===== src/rtl/load_store_unit_if.sv =====
// Purpose : bundles the core-side request/response handshake and the req/gnt/rvalid data bus.
// Latency : pure wiring, no storage.
// Backpressure: core side via req_valid/req_ready; bus side via mem_req held until mem_gnt.
// Ports   : req_* / rsp_* / stall (core side), mem_* (data bus side).
//           Modport slave is the load/store unit; modport master is whatever drives it.
interface load_store_unit_if #(
    parameter int AWIDTH = 32,
    parameter int DWIDTH = 32
);
    logic              req_valid;
    logic              req_ready;
    logic              req_we;
    logic [2:0]        req_func3;
    logic [AWIDTH-1:0] req_addr;
    logic [DWIDTH-1:0] req_wdata;
    logic              rsp_valid;
    logic [DWIDTH-1:0] rsp_rdata;
    logic              rsp_err;
    logic              stall;
    logic              mem_req;
    logic              mem_we;
    logic [AWIDTH-1:0] mem_addr;
    logic [DWIDTH-1:0] mem_wdata;
    logic [3:0]        mem_be;
    logic              mem_gnt;
    logic              mem_rvalid;
    logic [DWIDTH-1:0] mem_rdata;

    modport slave (
        input  req_valid, req_we, req_func3, req_addr, req_wdata,
        input  mem_gnt, mem_rvalid, mem_rdata,
        output req_ready, rsp_valid, rsp_rdata, rsp_err, stall,
        output mem_req, mem_we, mem_addr, mem_wdata, mem_be
    );

    modport master (
        output req_valid, req_we, req_func3, req_addr, req_wdata,
        output mem_gnt, mem_rvalid, mem_rdata,
        input  req_ready, rsp_valid, rsp_rdata, rsp_err, stall,
        input  mem_req, mem_we, mem_addr, mem_wdata, mem_be
    );
endinterface


===== src/rtl/load_store_unit.sv =====
// Purpose : data-side load/store stage; drives a req/gnt/rvalid bus, aligns and extends load data.
// Latency : accept->rsp_valid 3 cycles minimum (1 cycle for misaligned/illegal accesses).
// Backpressure: req_ready only in IDLE; stall high in REQ/WAIT; mem_req held until mem_gnt.
// Ports   : clk, rst (async active-low), bus (load_store_unit_if.slave).
module load_store_unit #(
    parameter int AWIDTH  = 32,
    parameter int DWIDTH  = 32,
    parameter int TIMEOUT = 16
) (
    input  logic             clk,
    input  logic             rst,
    load_store_unit_if.slave bus
);
    typedef enum logic [1:0] {S_IDLE, S_REQ, S_WAIT, S_RESP} state_t;

    localparam int            CW       = (TIMEOUT > 2) ? $clog2(TIMEOUT) : 1;
    localparam logic [CW-1:0] CNT_LAST = CW'(TIMEOUT - 1);

    state_t            state;
    logic [CW-1:0]     cnt;
    logic              lat_we;
    logic [2:0]        lat_func3;
    logic [1:0]        lat_off;

    logic              req_ready_q;
    logic              rsp_valid_q;
    logic [DWIDTH-1:0] rsp_rdata_q;
    logic              rsp_err_q;
    logic              stall_q;
    logic              mem_req_q;
    logic              mem_we_q;
    logic [AWIDTH-1:0] mem_addr_q;
    logic [DWIDTH-1:0] mem_wdata_q;
    logic [3:0]        mem_be_q;

    logic [1:0]        in_off;
    logic              in_err;
    logic [DWIDTH-1:0] st_wdata;
    logic [3:0]        st_be;
    logic [7:0]        ld_byte;
    logic [15:0]       ld_half;
    logic [DWIDTH-1:0] ld_ext;

    assign in_off = bus.req_addr[1:0];

    // Misalignment and illegal-encoding check on the incoming request.
    always_comb begin
        in_err = 1'b0;
        case (bus.req_func3)
            3'b000:  in_err = 1'b0;
            3'b001:  in_err = in_off[0];
            3'b010:  in_err = (in_off != 2'b00);
            3'b100:  in_err = bus.req_we;
            3'b101:  in_err = bus.req_we | in_off[0];
            default: in_err = 1'b1;
        endcase
    end

    // Lane replication and byte enables; loads use the same enables to mark the lanes read.
    always_comb begin
        st_wdata = bus.req_wdata;
        st_be    = 4'b1111;
        case (bus.req_func3[1:0])
            2'b00: begin
                st_wdata = {4{bus.req_wdata[7:0]}};
                st_be    = 4'b0001 << in_off;
            end
            2'b01: begin
                st_wdata = {2{bus.req_wdata[15:0]}};
                st_be    = 4'b0011 << in_off;
            end
            default: begin
                st_wdata = bus.req_wdata;
                st_be    = 4'b1111;
            end
        endcase
        if (!bus.req_we) st_wdata = '0;
    end

    // Load extraction from the returned word using the latched offset and width.
    always_comb begin
        ld_byte = bus.mem_rdata[7:0];
        case (lat_off)
            2'd0:    ld_byte = bus.mem_rdata[7:0];
            2'd1:    ld_byte = bus.mem_rdata[15:8];
            2'd2:    ld_byte = bus.mem_rdata[23:16];
            default: ld_byte = bus.mem_rdata[31:24];
        endcase
        ld_half = lat_off[1] ? bus.mem_rdata[31:16] : bus.mem_rdata[15:0];
        case (lat_func3)
            3'b000:  ld_ext = {{24{ld_byte[7]}}, ld_byte};
            3'b100:  ld_ext = {24'd0, ld_byte};
            3'b001:  ld_ext = {{16{ld_half[15]}}, ld_half};
            3'b101:  ld_ext = {16'd0, ld_half};
            default: ld_ext = bus.mem_rdata;
        endcase
    end

    always_ff @(posedge clk or negedge rst) begin
        if (!rst) begin
            state       <= S_IDLE;
            cnt         <= '0;
            lat_we      <= 1'b0;
            lat_func3   <= '0;
            lat_off     <= '0;
            req_ready_q <= 1'b1;
            rsp_valid_q <= 1'b0;
            rsp_rdata_q <= '0;
            rsp_err_q   <= 1'b0;
            stall_q     <= 1'b0;
            mem_req_q   <= 1'b0;
            mem_we_q    <= 1'b0;
            mem_addr_q  <= '0;
            mem_wdata_q <= '0;
            mem_be_q    <= '0;
        end else begin
            case (state)
                S_IDLE: begin
                    if (bus.req_valid) begin
                        lat_we      <= bus.req_we;
                        lat_func3   <= bus.req_func3;
                        lat_off     <= in_off;
                        cnt         <= '0;
                        req_ready_q <= 1'b0;
                        if (in_err) begin
                            // Rejected without touching the bus.
                            state       <= S_RESP;
                            rsp_valid_q <= 1'b1;
                            rsp_err_q   <= 1'b1;
                            rsp_rdata_q <= '0;
                        end else begin
                            state       <= S_REQ;
                            mem_req_q   <= 1'b1;
                            stall_q     <= 1'b1;
                            mem_we_q    <= bus.req_we;
                            mem_addr_q  <= {bus.req_addr[AWIDTH-1:2], 2'b00};
                            mem_wdata_q <= st_wdata;
                            mem_be_q    <= st_be;
                        end
                    end
                end
                S_REQ: begin
                    if (bus.mem_gnt) begin
                        state     <= S_WAIT;
                        mem_req_q <= 1'b0;
                        // Saturate so a grant on the last cycle cannot wrap the budget.
                        if (cnt != CNT_LAST) cnt <= cnt + 1'b1;
                    end else if (cnt == CNT_LAST) begin
                        state       <= S_RESP;
                        mem_req_q   <= 1'b0;
                        stall_q     <= 1'b0;
                        rsp_valid_q <= 1'b1;
                        rsp_err_q   <= 1'b1;
                        rsp_rdata_q <= '0;
                    end else begin
                        cnt <= cnt + 1'b1;
                    end
                end
                S_WAIT: begin
                    if (bus.mem_rvalid) begin
                        state       <= S_RESP;
                        stall_q     <= 1'b0;
                        rsp_valid_q <= 1'b1;
                        rsp_err_q   <= 1'b0;
                        rsp_rdata_q <= lat_we ? '0 : ld_ext;
                    end else if (cnt == CNT_LAST) begin
                        state       <= S_RESP;
                        stall_q     <= 1'b0;
                        rsp_valid_q <= 1'b1;
                        rsp_err_q   <= 1'b1;
                        rsp_rdata_q <= '0;
                    end else begin
                        cnt <= cnt + 1'b1;
                    end
                end
                S_RESP: begin
                    state       <= S_IDLE;
                    rsp_valid_q <= 1'b0;
                    req_ready_q <= 1'b1;
                end
                default: state <= S_IDLE;
            endcase
        end
    end

    assign bus.req_ready = req_ready_q;
    assign bus.rsp_valid = rsp_valid_q;
    assign bus.rsp_rdata = rsp_rdata_q;
    assign bus.rsp_err   = rsp_err_q;
    assign bus.stall     = stall_q;
    assign bus.mem_req   = mem_req_q;
    assign bus.mem_we    = mem_we_q;
    assign bus.mem_addr  = mem_addr_q;
    assign bus.mem_wdata = mem_wdata_q;
    assign bus.mem_be    = mem_be_q;
endmodule


===== src/flat_wrapper.sv =====
// flat-port wrapper written by rule: the top's interface ports become plain ports
module load_store_unit_flat 
#(
    parameter int AWIDTH  = 32,
    parameter int DWIDTH  = 32,
    parameter int TIMEOUT = 16
)
  (clk, rst, bus_req_valid, bus_req_we, bus_req_func3, bus_req_addr, bus_req_wdata, bus_mem_gnt, bus_mem_rvalid, bus_mem_rdata, bus_req_ready, bus_rsp_valid, bus_rsp_rdata, bus_rsp_err, bus_stall, bus_mem_req, bus_mem_we, bus_mem_addr, bus_mem_wdata, bus_mem_be);
  load_store_unit_if #(.AWIDTH(AWIDTH), .DWIDTH(DWIDTH)) bus_i ();
  input  logic clk;
  input  logic rst;
  input wire logic [$bits(bus_i.req_valid)-1:0] bus_req_valid;
  input wire logic [$bits(bus_i.req_we)-1:0] bus_req_we;
  input wire logic [$bits(bus_i.req_func3)-1:0] bus_req_func3;
  input wire logic [$bits(bus_i.req_addr)-1:0] bus_req_addr;
  input wire logic [$bits(bus_i.req_wdata)-1:0] bus_req_wdata;
  input wire logic [$bits(bus_i.mem_gnt)-1:0] bus_mem_gnt;
  input wire logic [$bits(bus_i.mem_rvalid)-1:0] bus_mem_rvalid;
  input wire logic [$bits(bus_i.mem_rdata)-1:0] bus_mem_rdata;
  output wire logic [$bits(bus_i.req_ready)-1:0] bus_req_ready;
  output wire logic [$bits(bus_i.rsp_valid)-1:0] bus_rsp_valid;
  output wire logic [$bits(bus_i.rsp_rdata)-1:0] bus_rsp_rdata;
  output wire logic [$bits(bus_i.rsp_err)-1:0] bus_rsp_err;
  output wire logic [$bits(bus_i.stall)-1:0] bus_stall;
  output wire logic [$bits(bus_i.mem_req)-1:0] bus_mem_req;
  output wire logic [$bits(bus_i.mem_we)-1:0] bus_mem_we;
  output wire logic [$bits(bus_i.mem_addr)-1:0] bus_mem_addr;
  output wire logic [$bits(bus_i.mem_wdata)-1:0] bus_mem_wdata;
  output wire logic [$bits(bus_i.mem_be)-1:0] bus_mem_be;
  assign bus_i.req_valid = bus_req_valid;
  assign bus_i.req_we = bus_req_we;
  assign bus_i.req_func3 = bus_req_func3;
  assign bus_i.req_addr = bus_req_addr;
  assign bus_i.req_wdata = bus_req_wdata;
  assign bus_i.mem_gnt = bus_mem_gnt;
  assign bus_i.mem_rvalid = bus_mem_rvalid;
  assign bus_i.mem_rdata = bus_mem_rdata;
  assign bus_req_ready = bus_i.req_ready;
  assign bus_rsp_valid = bus_i.rsp_valid;
  assign bus_rsp_rdata = bus_i.rsp_rdata;
  assign bus_rsp_err = bus_i.rsp_err;
  assign bus_stall = bus_i.stall;
  assign bus_mem_req = bus_i.mem_req;
  assign bus_mem_we = bus_i.mem_we;
  assign bus_mem_addr = bus_i.mem_addr;
  assign bus_mem_wdata = bus_i.mem_wdata;
  assign bus_mem_be = bus_i.mem_be;
  load_store_unit #(.AWIDTH(AWIDTH), .DWIDTH(DWIDTH), .TIMEOUT(TIMEOUT)) u_core (.clk(clk), .rst(rst), .bus(bus_i));
endmodule

===== config.mk =====
export PLATFORM = ihp-sg13g2
export DESIGN_NAME = load_store_unit_flat
export DESIGN_NICKNAME = d
export VERILOG_FILES = /design/src/rtl/load_store_unit_if.sv /design/src/rtl/load_store_unit.sv /design/src/flat_wrapper.sv
export SDC_FILE = /design/constraint.sdc
export NUM_CORES = 1
export LEC_CHECK = 0
export ABC_AREA = 1
export BUFFER_PORTS_ARGS = -buffer_cell sg13g2_buf_4
export CORE_MARGIN = 18
export CORE_UTILIZATION = 49
export DETAILED_ROUTE_END_ITERATION = 10
export MAX_ROUTING_LAYER = Metal4
export PLACE_DENSITY = 0.78
export SLEW_MARGIN = 30
export SYNTH_ARGS = -nofsm -noshare
export SYNTH_HDL_FRONTEND = slang
export SYNTH_SLANG_ARGS = --single-unit

===== constraint.sdc =====
create_clock -name clk -period 1.86 [get_ports clk]
set_clock_uncertainty 0.15 [all_clocks]
set_input_delay 0.279 -clock clk [delete_from_list [all_inputs] [get_ports clk]]
set_output_delay 0.279 -clock clk [all_outputs]
set_load 0.005 [all_outputs]

* Word level (Yosys, flattened, before mapping)
Index checks and enable logic that the tools add are counted.
Storage, ports and cells: RAM bits 0, input bits 105, bits in latches 0, memories kept 0, output and inout bits 106, register bits 116, ROM bits 0
Cells by class: add/sub/neg operators 1, $lt $le $gt $ge 0, muxes and demuxes 47, shift-type cells 2, equality and inequality tests 22, reduce and logical (&&, ||, !) cells 17, bitwise operators 2, multipliers 0, divide/modulo/power cells 0
Operators by type and width (number):
- 32-bit two-way mux | 7
- 32-bit case mux with 4 select lines | 1
- 32-bit case mux with 3 select lines | 1
- 32-bit case mux with 2 select lines | 1
- 8-bit case mux with 3 select lines | 1
- 4-bit two-way mux | 5
- 1-bit two-way mux | 16
- 16-bit two-way mux | 1
- 4-bit AND reduction | 4
- 3-bit equality test, second input constant | 4
- 4-bit case mux with 3 select lines | 1
- 2-bit two-way mux | 5
- 2-bit inequality test, second input constant | 4
- 2-bit case mux with 4 select lines | 1
- 4-bit case mux with 2 select lines | 1
- 2-bit by 1-bit equality test with 1-bit output, second input constant | 3
- 2-bit equality test, second input constant | 3
- 3-bit by 1-bit equality test with 1-bit output, second input constant | 2
- 2-bit logical NOT | 3
- 3-bit logical NOT | 2
- 3-bit by 2-bit inequality test with 1-bit output, second input constant | 2
- 1-bit case mux with 3 select lines | 2
- 3-bit AND reduction | 2
- 2-bit nonzero test | 3
- 14 further kinds | 16

* Depth between registers and ports, before layout
Gate-level depths: netlist (run 1).
depth after elaboration 6, depth in mapped cells 11, mapped depth without buffers 9

* Worst setup path after synthesis (run 1)
OpenSTA, ideal clock, no wires.
kind input to register, start input port bus_req_func3[1], end register u_core.rsp_rdata_q[21], in the netlist u_core.bus.rsp_rdata[21], slack 0.583 ns, library setup time 0.122 ns, stages 10, arrival time 1.005 ns, path through buf_8 > inv_4 > nand2_1 > nand2_2 > nand3_1 > nand3_1 > buf_2 > buf_4 > nand2_1 > a21oi_2
Between the ends: cells in the longest elaborated chain, start to end 4, elaborated cells on any way between the ends 8, classes of those cells eq/ne (5); mux (1); reduce/logical (2)
RTL lines:
- start: declaration | RTL line flat_wrapper.sv:14 | input wire logic [$bits(bus_i.req_func3)-1:0] bus_req_func3;
- 3-bit equality test (tied with other cells) | RTL line load_store_unit.sv:49 | case (bus.req_func3)
- 1-bit case mux with 5 select lines (*) | RTL line load_store_unit.sv:49
- 2-bit by 1-bit inequality test with 1-bit output (no line) (*)
- 4-bit AND reduction (no line) (*)
- end signal: assignment | RTL line load_store_unit.sv:165 | rsp_rdata_q <= lat_we ? '0 : ld_ext;
- end: declaration | RTL line load_store_unit.sv:27 | logic [DWIDTH-1:0] rsp_rdata_q;
Every way passes the cells marked *; elsewhere a longest branch is shown, timed or not. A chain may end at the register's enable or synchronous reset.

* Worst setup path in the final report (run 1)
start input port bus_req_addr[0], end register u_core.rsp_rdata_q[30], in the netlist u_core.bus.rsp_rdata[30]
Between the ends: cells in the longest elaborated chain, start to end 4, elaborated cells on any way between the ends 5, classes of those cells eq/ne (1); mux (1); bitwise (1); reduce/logical (2)
RTL lines:
- start: declaration | RTL line flat_wrapper.sv:15 | input wire logic [$bits(bus_i.req_addr)-1:0] bus_req_addr;
- 1-bit OR or 2-bit nonzero test (tied branches) | RTL line load_store_unit.sv:54, load_store_unit.sv:52
- 1-bit case mux with 5 select lines (*) | RTL line load_store_unit.sv:49
- 2-bit by 1-bit inequality test with 1-bit output (no line) (*)
- 4-bit AND reduction (no line) (*)
Marks and branches as above.

==> flow_metrics.env, run 1 <==
export IMPL_status="complete, but fails checks"
export IMPL_path_class="input port to flip-flop"
export IMPL_final_cell_mix="buf_4, nand2_1, dfrbpq_1"
export IMPL_tightest_slew_ns=0.350
export IMPL_r2r_end="u_core.bus.rsp_rdata[30]$_DFFE_PN0P_"
export IMPL_grt_pass1_vias=6170
export IMPL_drv_slew=0
export IMPL_dieHeight_um=185
export IMPL_avgSynthCellArea_um2=16.3
export IMPL_start_util_pct=49.6
export IMPL_period_share_pct=90.7
export IMPL_synth_distinct_cells=28
export IMPL_crit_required_ns=1.94
export IMPL_drt_pass1_iterations=5
export IMPL_clockRootBuffer="buf_8"
export IMPL_top_usage_layer="Metal2"
export IMPL_rsz0062_at_grt="false"
export IMPL_power_uw=12400
export IMPL_vias=5920
export IMPL_p_clk_share_pct=28.9
export IMPL_wl_per_cell_um=28.6
export IMPL_clk_latency_ns=0.36
export IMPL_cts_made_buffers=49
export IMPL_violations="fanout limit"
export IMPL_layout_cells_most_common="buf_4"
export IMPL_drt_iter0_markers=492
export IMPL_tns_ns=0
export IMPL_drt_wl_total_um=28900
export IMPL_synth_top_cell_area_share_pct=52.6
export IMPL_ys_flop_type="dfrbpq_1"
export IMPL_core_um2=21800
export IMPL_period_minus_slack_ns=1.69
export IMPL_final_nets=1105
export IMPL_whs_path_depth=3
export IMPL_n_antenna_cell=0
export IMPL_cts_setup_buffers=0
export IMPL_seqCellArea_um2=5680
export IMPL_die_w_um=185
export IMPL_path_clk_slew_ns=0.03
export IMPL_switching_share_pct=25.8
export IMPL_filler_cell_count=897
export IMPL_sequentialPowerShare_pct=42.7
export IMPL_irDropWorstVdd_uv=9750
export IMPL_synth_cells=665
export IMPL_grt_overflow=0
export IMPL_p_leak_uw=0.519
export IMPL_use_metal3_pct=17.4
export IMPL_hold_viol_final=0
export IMPL_synth_area_leaders="dfrbpq_1, nand2_1, o21ai_1"
export IMPL_crit_arrival_ns=1.77
export IMPL_ctsResizeCount=0
export IMPL_track_usage_pct=15.7
export IMPL_hpwl_um=22200
export IMPL_ys_ff_latch=116
export IMPL_r2r_slack_ns=0.20
export IMPL_place_congestion=0.761
export IMPL_cts_buffer_depth=3
export IMPL_combinationalPowerShare_pct=28.4
export IMPL_whs_endpoint="u_core.bus.mem_wdata[0]$_DFFE_PN0P_"
export IMPL_hold_path_class="input port to flip-flop"
export IMPL_drv_fanout=1
export IMPL_mappedNetlistArea_um2=10800
export IMPL_use_metal4_pct=0.371
export IMPL_core_rowCount=39
export IMPL_intPower_uw=9190
export IMPL_cts_tree="built"
export IMPL_multi_input_area_um2=4330
export IMPL_port_buffers=208
export IMPL_grt_antenna_before_repair=0
export IMPL_drt_vias_per_instance=5.86
export IMPL_clock_sinks=116
export IMPL_drtAntennaViolNets=0
export IMPL_num_tap_cells=0
export IMPL_endpoint_kind="flip-flop"
export IMPL_ys_warn_count=1
export IMPL_reg2reg_from="u_core.cnt[0]$_DFFE_PN0P_"
export IMPL_cp_start_kind="input port"
export IMPL_syn2layout_area_growth_pct=50.1
export IMPL_htree_levels=5
export IMPL_cp_max_fo=8
export IMPL_drc=0
export IMPL_dieArea_um2=34100
export IMPL_setup_violations=0
export IMPL_yosysTopAreaCell="dfrbpq_1"
export IMPL_cap_violations=0
export IMPL_grt_max_degree=17
export IMPL_grt_pass1_wl_um=43700
export IMPL_hold_path_startpoint="bus_req_wdata[0]"
export IMPL_max_freq_mhz=593
export IMPL_powerDensity_nw_per_um2=763
export IMPL_ys_seq_area_share_pct=52.6
export IMPL_switchingPower_uw=3200
export IMPL_drive_above_1_share_pct=31.2
export IMPL_worst_r2r_cell_count=8
export IMPL_final_util_pct=74.5
export IMPL_io_pins=211
export IMPL_slew_headroom_pct=86.0
export IMPL_metal2_usage_pct=28.7
[state kept, by name, summed over array words and instances, names as in the netlist, 2 cells and up]
register and flops:
u_core.lat_off 2, u_core.state 2, u_core.lat_func3 3, u_core.bus.mem_be 4
u_core.bus.mem_addr 30, u_core.bus.mem_wdata 32, u_core.cnt 4, u_core.bus.rsp_rdata 32
[cell families after synthesis]
logic type / Yosys count / share of synthesized area (%)
AND/OR/NAND/NOR: 243 / 18.6
AO/OA/AOI/OAI: 170 / 16.1
flip-flops: 116 / 52.6
buffers and inverters: 103 / 7.34
multiplexers: 32 / 5.37
other: 1 / 0.0671
[worst max-delay path, stage by stage]
cell,delay [ns]
dlygate4sd3_1,0.38
buf_4,0.10
nor2_1,0.09
nand2_1,0.08
nand2_2,0.05
nand3_1,0.20
nand3_1,0.25
buf_2,0.19
o21ai_1,0.09
a21oi_2,0.07
[power groups by stage]
| stage | Clock [µW] | Combinational (µW) | Sequential, µW |
|---|---|---|---|
| final | 3580 | 3520 | 5280 |
| after detailed placement | 0 | 3420 | 5300 |
| after global placement | 0 | 3290 | 5280 |
| after CTS | 3580 | 3500 | 5290 |
| after floorplan | 0 | 1790 | 5170 |
| after global routing | 3730 | 3830 | 5380 |
[Yosys cell counts (12+ instances only)]
cell type and number:
a21o_1 24, mux2_1 32, buf_1 16, nand2_2 21, dfrbpq_1 116, nor2_1 21
a21oi_2 12, nand2_1 135, a22oi_1 15, o21ai_1 94, nand3_1 27, nor2b_1 12
inv_1 62, a21oi_1 22
[repair_timing]
item,in CTS,in global routing
hold buffers,42,0
setup endpoints to repair,0,0
endpoints found under the hold margin,42,0
[how the worst max path moves through the flow]
stage / start / endpoint / cells after the start / slack [ns]
after floorplan: bus_req_func3[1] / u_core.bus.rsp_rdata[21]$_DFFE_PN0P_ / 10 / 0.58
after global placement: bus_req_addr[0] / u_core.bus.rsp_rdata[23]$_DFFE_PN0P_ / 9 / 0.27
after detailed placement: bus_req_func3[0] / u_core.bus.rsp_rdata[30]$_DFFE_PN0P_ / 9 / 0.22
after CTS: bus_req_addr[0] / u_core.bus.rsp_rdata[30]$_DFFE_PN0P_ / 10 / 0.23
after global routing: u_core.cnt[0]$_DFFE_PN0P_ / u_core.bus.rsp_rdata[30]$_DFFE_PN0P_ / 8 / 0.07
final: bus_req_addr[0] / u_core.bus.rsp_rdata[30]$_DFFE_PN0P_ / 10 / 0.17
[per-layer routing]
layer	vias to the layer above	wire length [µm]
Metal2	2744	15200
Metal4	0	1130
Metal3	202	12600
Metal1	2974	-
Metal5	-	0
[layout make-up]
type | count | share of cell area [%]
sequential | 116 | 35.0
multi-input combinational | 445 | 26.7
timing repair buffer | 320 | 26.2
clock buffer | 49 | 9.27
inverter | 66 | 2.33
clock inverter | 12 | 0.403
tie | 2 | 0.0895
[metrics by stage]
stage,hold slack (ns),worst slack [ns],cells,instance area [µm²]
after floorplan,0.126,0.583,666,10800
after global placement,0.136,0.275,907,14000
after detailed placement,0.138,0.224,907,14000
after CTS,0.00539,0.230,1010,16200
after global routing,0.0122,0.0714,1010,16200
final,0.0251,0.174,1010,16200
No activity file was read; power rests on OpenSTA's default activity.
==> run 2, diff against run 1 <==
--- a/config.mk
+++ b/config.mk
@@ -6,12 +6,15 @@
 export NUM_CORES = 1
 export LEC_CHECK = 0
 export ABC_AREA = 1
-export BUFFER_PORTS_ARGS = -buffer_cell sg13g2_buf_4
+export BUFFER_PORTS_ARGS = -buffer_cell sg13g2_buf_2
+export CELL_PAD_IN_SITES_DETAIL_PLACEMENT = 2
+export CELL_PAD_IN_SITES_GLOBAL_PLACEMENT = 2
 export CORE_MARGIN = 18
-export CORE_UTILIZATION = 49
+export CORE_UTILIZATION = 35
 export DETAILED_ROUTE_END_ITERATION = 10
+export HOLD_SLACK_MARGIN = 0.15
 export MAX_ROUTING_LAYER = Metal4
-export PLACE_DENSITY = 0.78
+export PLACE_DENSITY_LB_ADDON = 0.1
 export SLEW_MARGIN = 30
 export SYNTH_ARGS = -nofsm -noshare
 export SYNTH_HDL_FRONTEND = slang
==> run 2 against run 1 <==
The flow still finishes with violations (fanout limit); worst setup slack worse by 0.13 ns; combinational power is 2% lower; register-to-register slack worse by 0.03 ns; die area is 32% higher; global-route usage is 0.14 points lower; count of clock-buffer cells in the layout stayed put; non-clock buffer count is 71 higher; clock power is 2% higher; cell count is 7.0% higher; sequential cell count stayed put; first-iteration DRC count is 42% lower; largest cell class unchanged; highest routed layer unchanged.
==> flow_metrics.env, run 2 (synthesis gave the netlist of run 1 again) <==
export IMPL_status="complete, but fails checks"
export IMPL_violations="fanout limit"
export IMPL_cts_buffer_depth=3
export IMPL_die_w_um=212
export IMPL_drt_pass1_iterations=5
export IMPL_vias=6324
export IMPL_routed_wl_metal3_um=14800
export IMPL_setup_violations=0
export IMPL_io_pins=211
export IMPL_tns_ns=0
export IMPL_max_freq_mhz=550
export IMPL_dieArea_um2=44800
export IMPL_routed_wl_metal4_um=837
export IMPL_cp_start_kind="input port"
export IMPL_drv_fanout=1
export IMPL_setup_ws_ns=0.0419
export IMPL_core_rowCount=46
export IMPL_final_nets=1176
export IMPL_drtAntennaViolNets=0
export IMPL_drive_above_1_share_pct=28.8
export IMPL_powerDensity_nw_per_um2=763
export IMPL_period_share_pct=97.7
export IMPL_cap_violations=0
export IMPL_wl_per_cell_um=35.3
export IMPL_r2r_end="u_core.bus.rsp_rdata[10]$_DFFE_PN0P_"
export IMPL_tightest_slew_ns=0.404
export IMPL_worst_r2r_cell_count=8
export IMPL_cp_endpoint="u_core.bus.mem_wdata[29]$_DFFE_PN0P_"
export IMPL_path_clk_slew_ns=0.02
export IMPL_clk_latency_ns=0.37
export IMPL_r2r_slack_ns=0.17
export IMPL_n_antenna_cell=0
export IMPL_drv_slew=0
export IMPL_num_tap_cells=0
export IMPL_drt_iter0_markers=284
export IMPL_wl_metal2_um=22500
export IMPL_clock_sinks=116
export IMPL_grt_max_degree=17
export IMPL_drt_vias_per_instance=5.85
export IMPL_grt_pass1_wl_um=56100
export IMPL_port_buffers=208
export IMPL_crit_required_ns=1.95
export IMPL_clockRootBuffer="buf_8"
export IMPL_hpwl_um=25800
export IMPL_place_congestion=0.707
export IMPL_start_util_pct=35.5
export IMPL_dp_slack_ns=0.198
export IMPL_grt_overflow=0
export IMPL_syn2layout_area_growth_pct=50.6
export IMPL_cts_tree="built"
export IMPL_reg2reg_from="u_core.state[1]$_DFFE_PN0P_"
export IMPL_layout_cells_most_common="buf_2"
export IMPL_drt_wl_total_um=38200
export IMPL_grt_antenna_before_repair=0
export IMPL_rsz0062_at_grt="false"
export IMPL_crit_arrival_ns=1.90
export IMPL_hold_slack_ns=0.151
export IMPL_p_leak_uw=1.01
export IMPL_filler_cell_count=1854
export IMPL_hold_path_class="flip-flop to flip-flop"
export IMPL_drc=0
export IMPL_irDropWorstVdd_uv=11700
export IMPL_hold_viol_final=0
export IMPL_track_usage_pct=15.5
export IMPL_final_cell_mix="buf_2, nand2_1, dfrbpq_1"
export IMPL_path_class="input port to flip-flop"
export IMPL_endpoint_kind="flip-flop"
export IMPL_setup_worst_path_start="bus_req_func3[1]"
export IMPL_power_uw=12400
export IMPL_grt_pass1_vias=7003
export IMPL_final_util_pct=53.4
export IMPL_period_minus_slack_ns=1.82
export IMPL_cp_max_fo=5
export IMPL_slew_headroom_pct=83.9
export IMPL_htree_levels=5
export IMPL_dieHeight_um=212
export IMPL_cts_made_buffers=49
export IMPL_core_um2=30500
==> run 2: changes by cell type in the layout (fill, tap and decap cells not counted) <==
| cell | change |
|---|---|
| buf_1 | +3 |
| dlygate4sd3_1 | +73 |
| buf_4 | -211 |
| nand2_2 | +1 |
| nand2_1 | -1 |
| buf_2 | +204 |
| buf_8 | +2 |
==> run 2: through the flow <==
stage | cell area [µm²] | cells
2_1_floorplan | 10800 | 666
3_3_place_gp | 12800 | 905
3_5_place_dp | 12800 | 905
4_1_cts | 16300 | 1081
5_1_grt | 16300 | 1081
6_report | 16300 | 1081
==> run 2: layout make-up <==
cell class,count,area [µm²],area share (%)
clock buffers,49,1500,9.24
clock inverters,12,65.3,0.401
inverters,66,377,2.32
multi-input cells,445,4330,26.6
flip-flops and latches,116,5680,34.9
tie cells,2,14.5,0.0892
repair buffers,391,4300,26.4
==> run 2: power breakdown <==
group	internal, µW	switching [µW]
Clock	2570	1070
Sequential	4840	511
Combinational	1550	1890
Total	8950	3470
==> run 2: per-layer routing <==
layer,vias to the layer above,share of wire [%],GRT usage [%]
Metal4,0,2.2,0.515
Metal1,3121,-,-
Metal3,93,39,15.3
Metal2,3110,59,30.9
Metal5,-,0,-
==> run 2: worst min-delay path by stage <==
stage | start | to | slack [ns] | cells after the start
floorplan | u_core.bus.mem_be[2]$_DFFE_PN0P_ | u_core.bus.mem_be[2]$_DFFE_PN0P_ | 0.13 | 2
global placement | u_core.bus.mem_wdata[29]$_DFFE_PN0P_ | u_core.bus.mem_wdata[29]$_DFFE_PN0P_ | 0.14 | 2
detailed placement | u_core.bus.mem_wdata[26]$_DFFE_PN0P_ | u_core.bus.mem_wdata[26]$_DFFE_PN0P_ | 0.14 | 2
CTS | u_core.bus.rsp_rdata[7]$_DFFE_PN0P_ | u_core.bus.rsp_rdata[7]$_DFFE_PN0P_ | 0.15 | 2
global route | u_core.bus.rsp_rdata[7]$_DFFE_PN0P_ | u_core.bus.rsp_rdata[7]$_DFFE_PN0P_ | 0.17 | 2
finish | u_core.bus.rsp_rdata[7]$_DFFE_PN0P_ | u_core.bus.rsp_rdata[7]$_DFFE_PN0P_ | 0.15 | 2
==> run 2: critical path, stage by stage <==
cell and delay, ns:
dlygate4sd3_1 0.36, buf_2 0.12, buf_1 0.13, nor2b_1 0.23
buf_1 0.20, a21oi_1 0.08, dlygate4sd3_1 0.40, o21ai_1 0.10
==> run 2: timing repair <==
action	CTS	global route
endpoints found under the setup margin	0	1
setup buffers	0	0
endpoints found under the hold margin	111	0
hold buffers	115	0
gates resized for setup	0	1
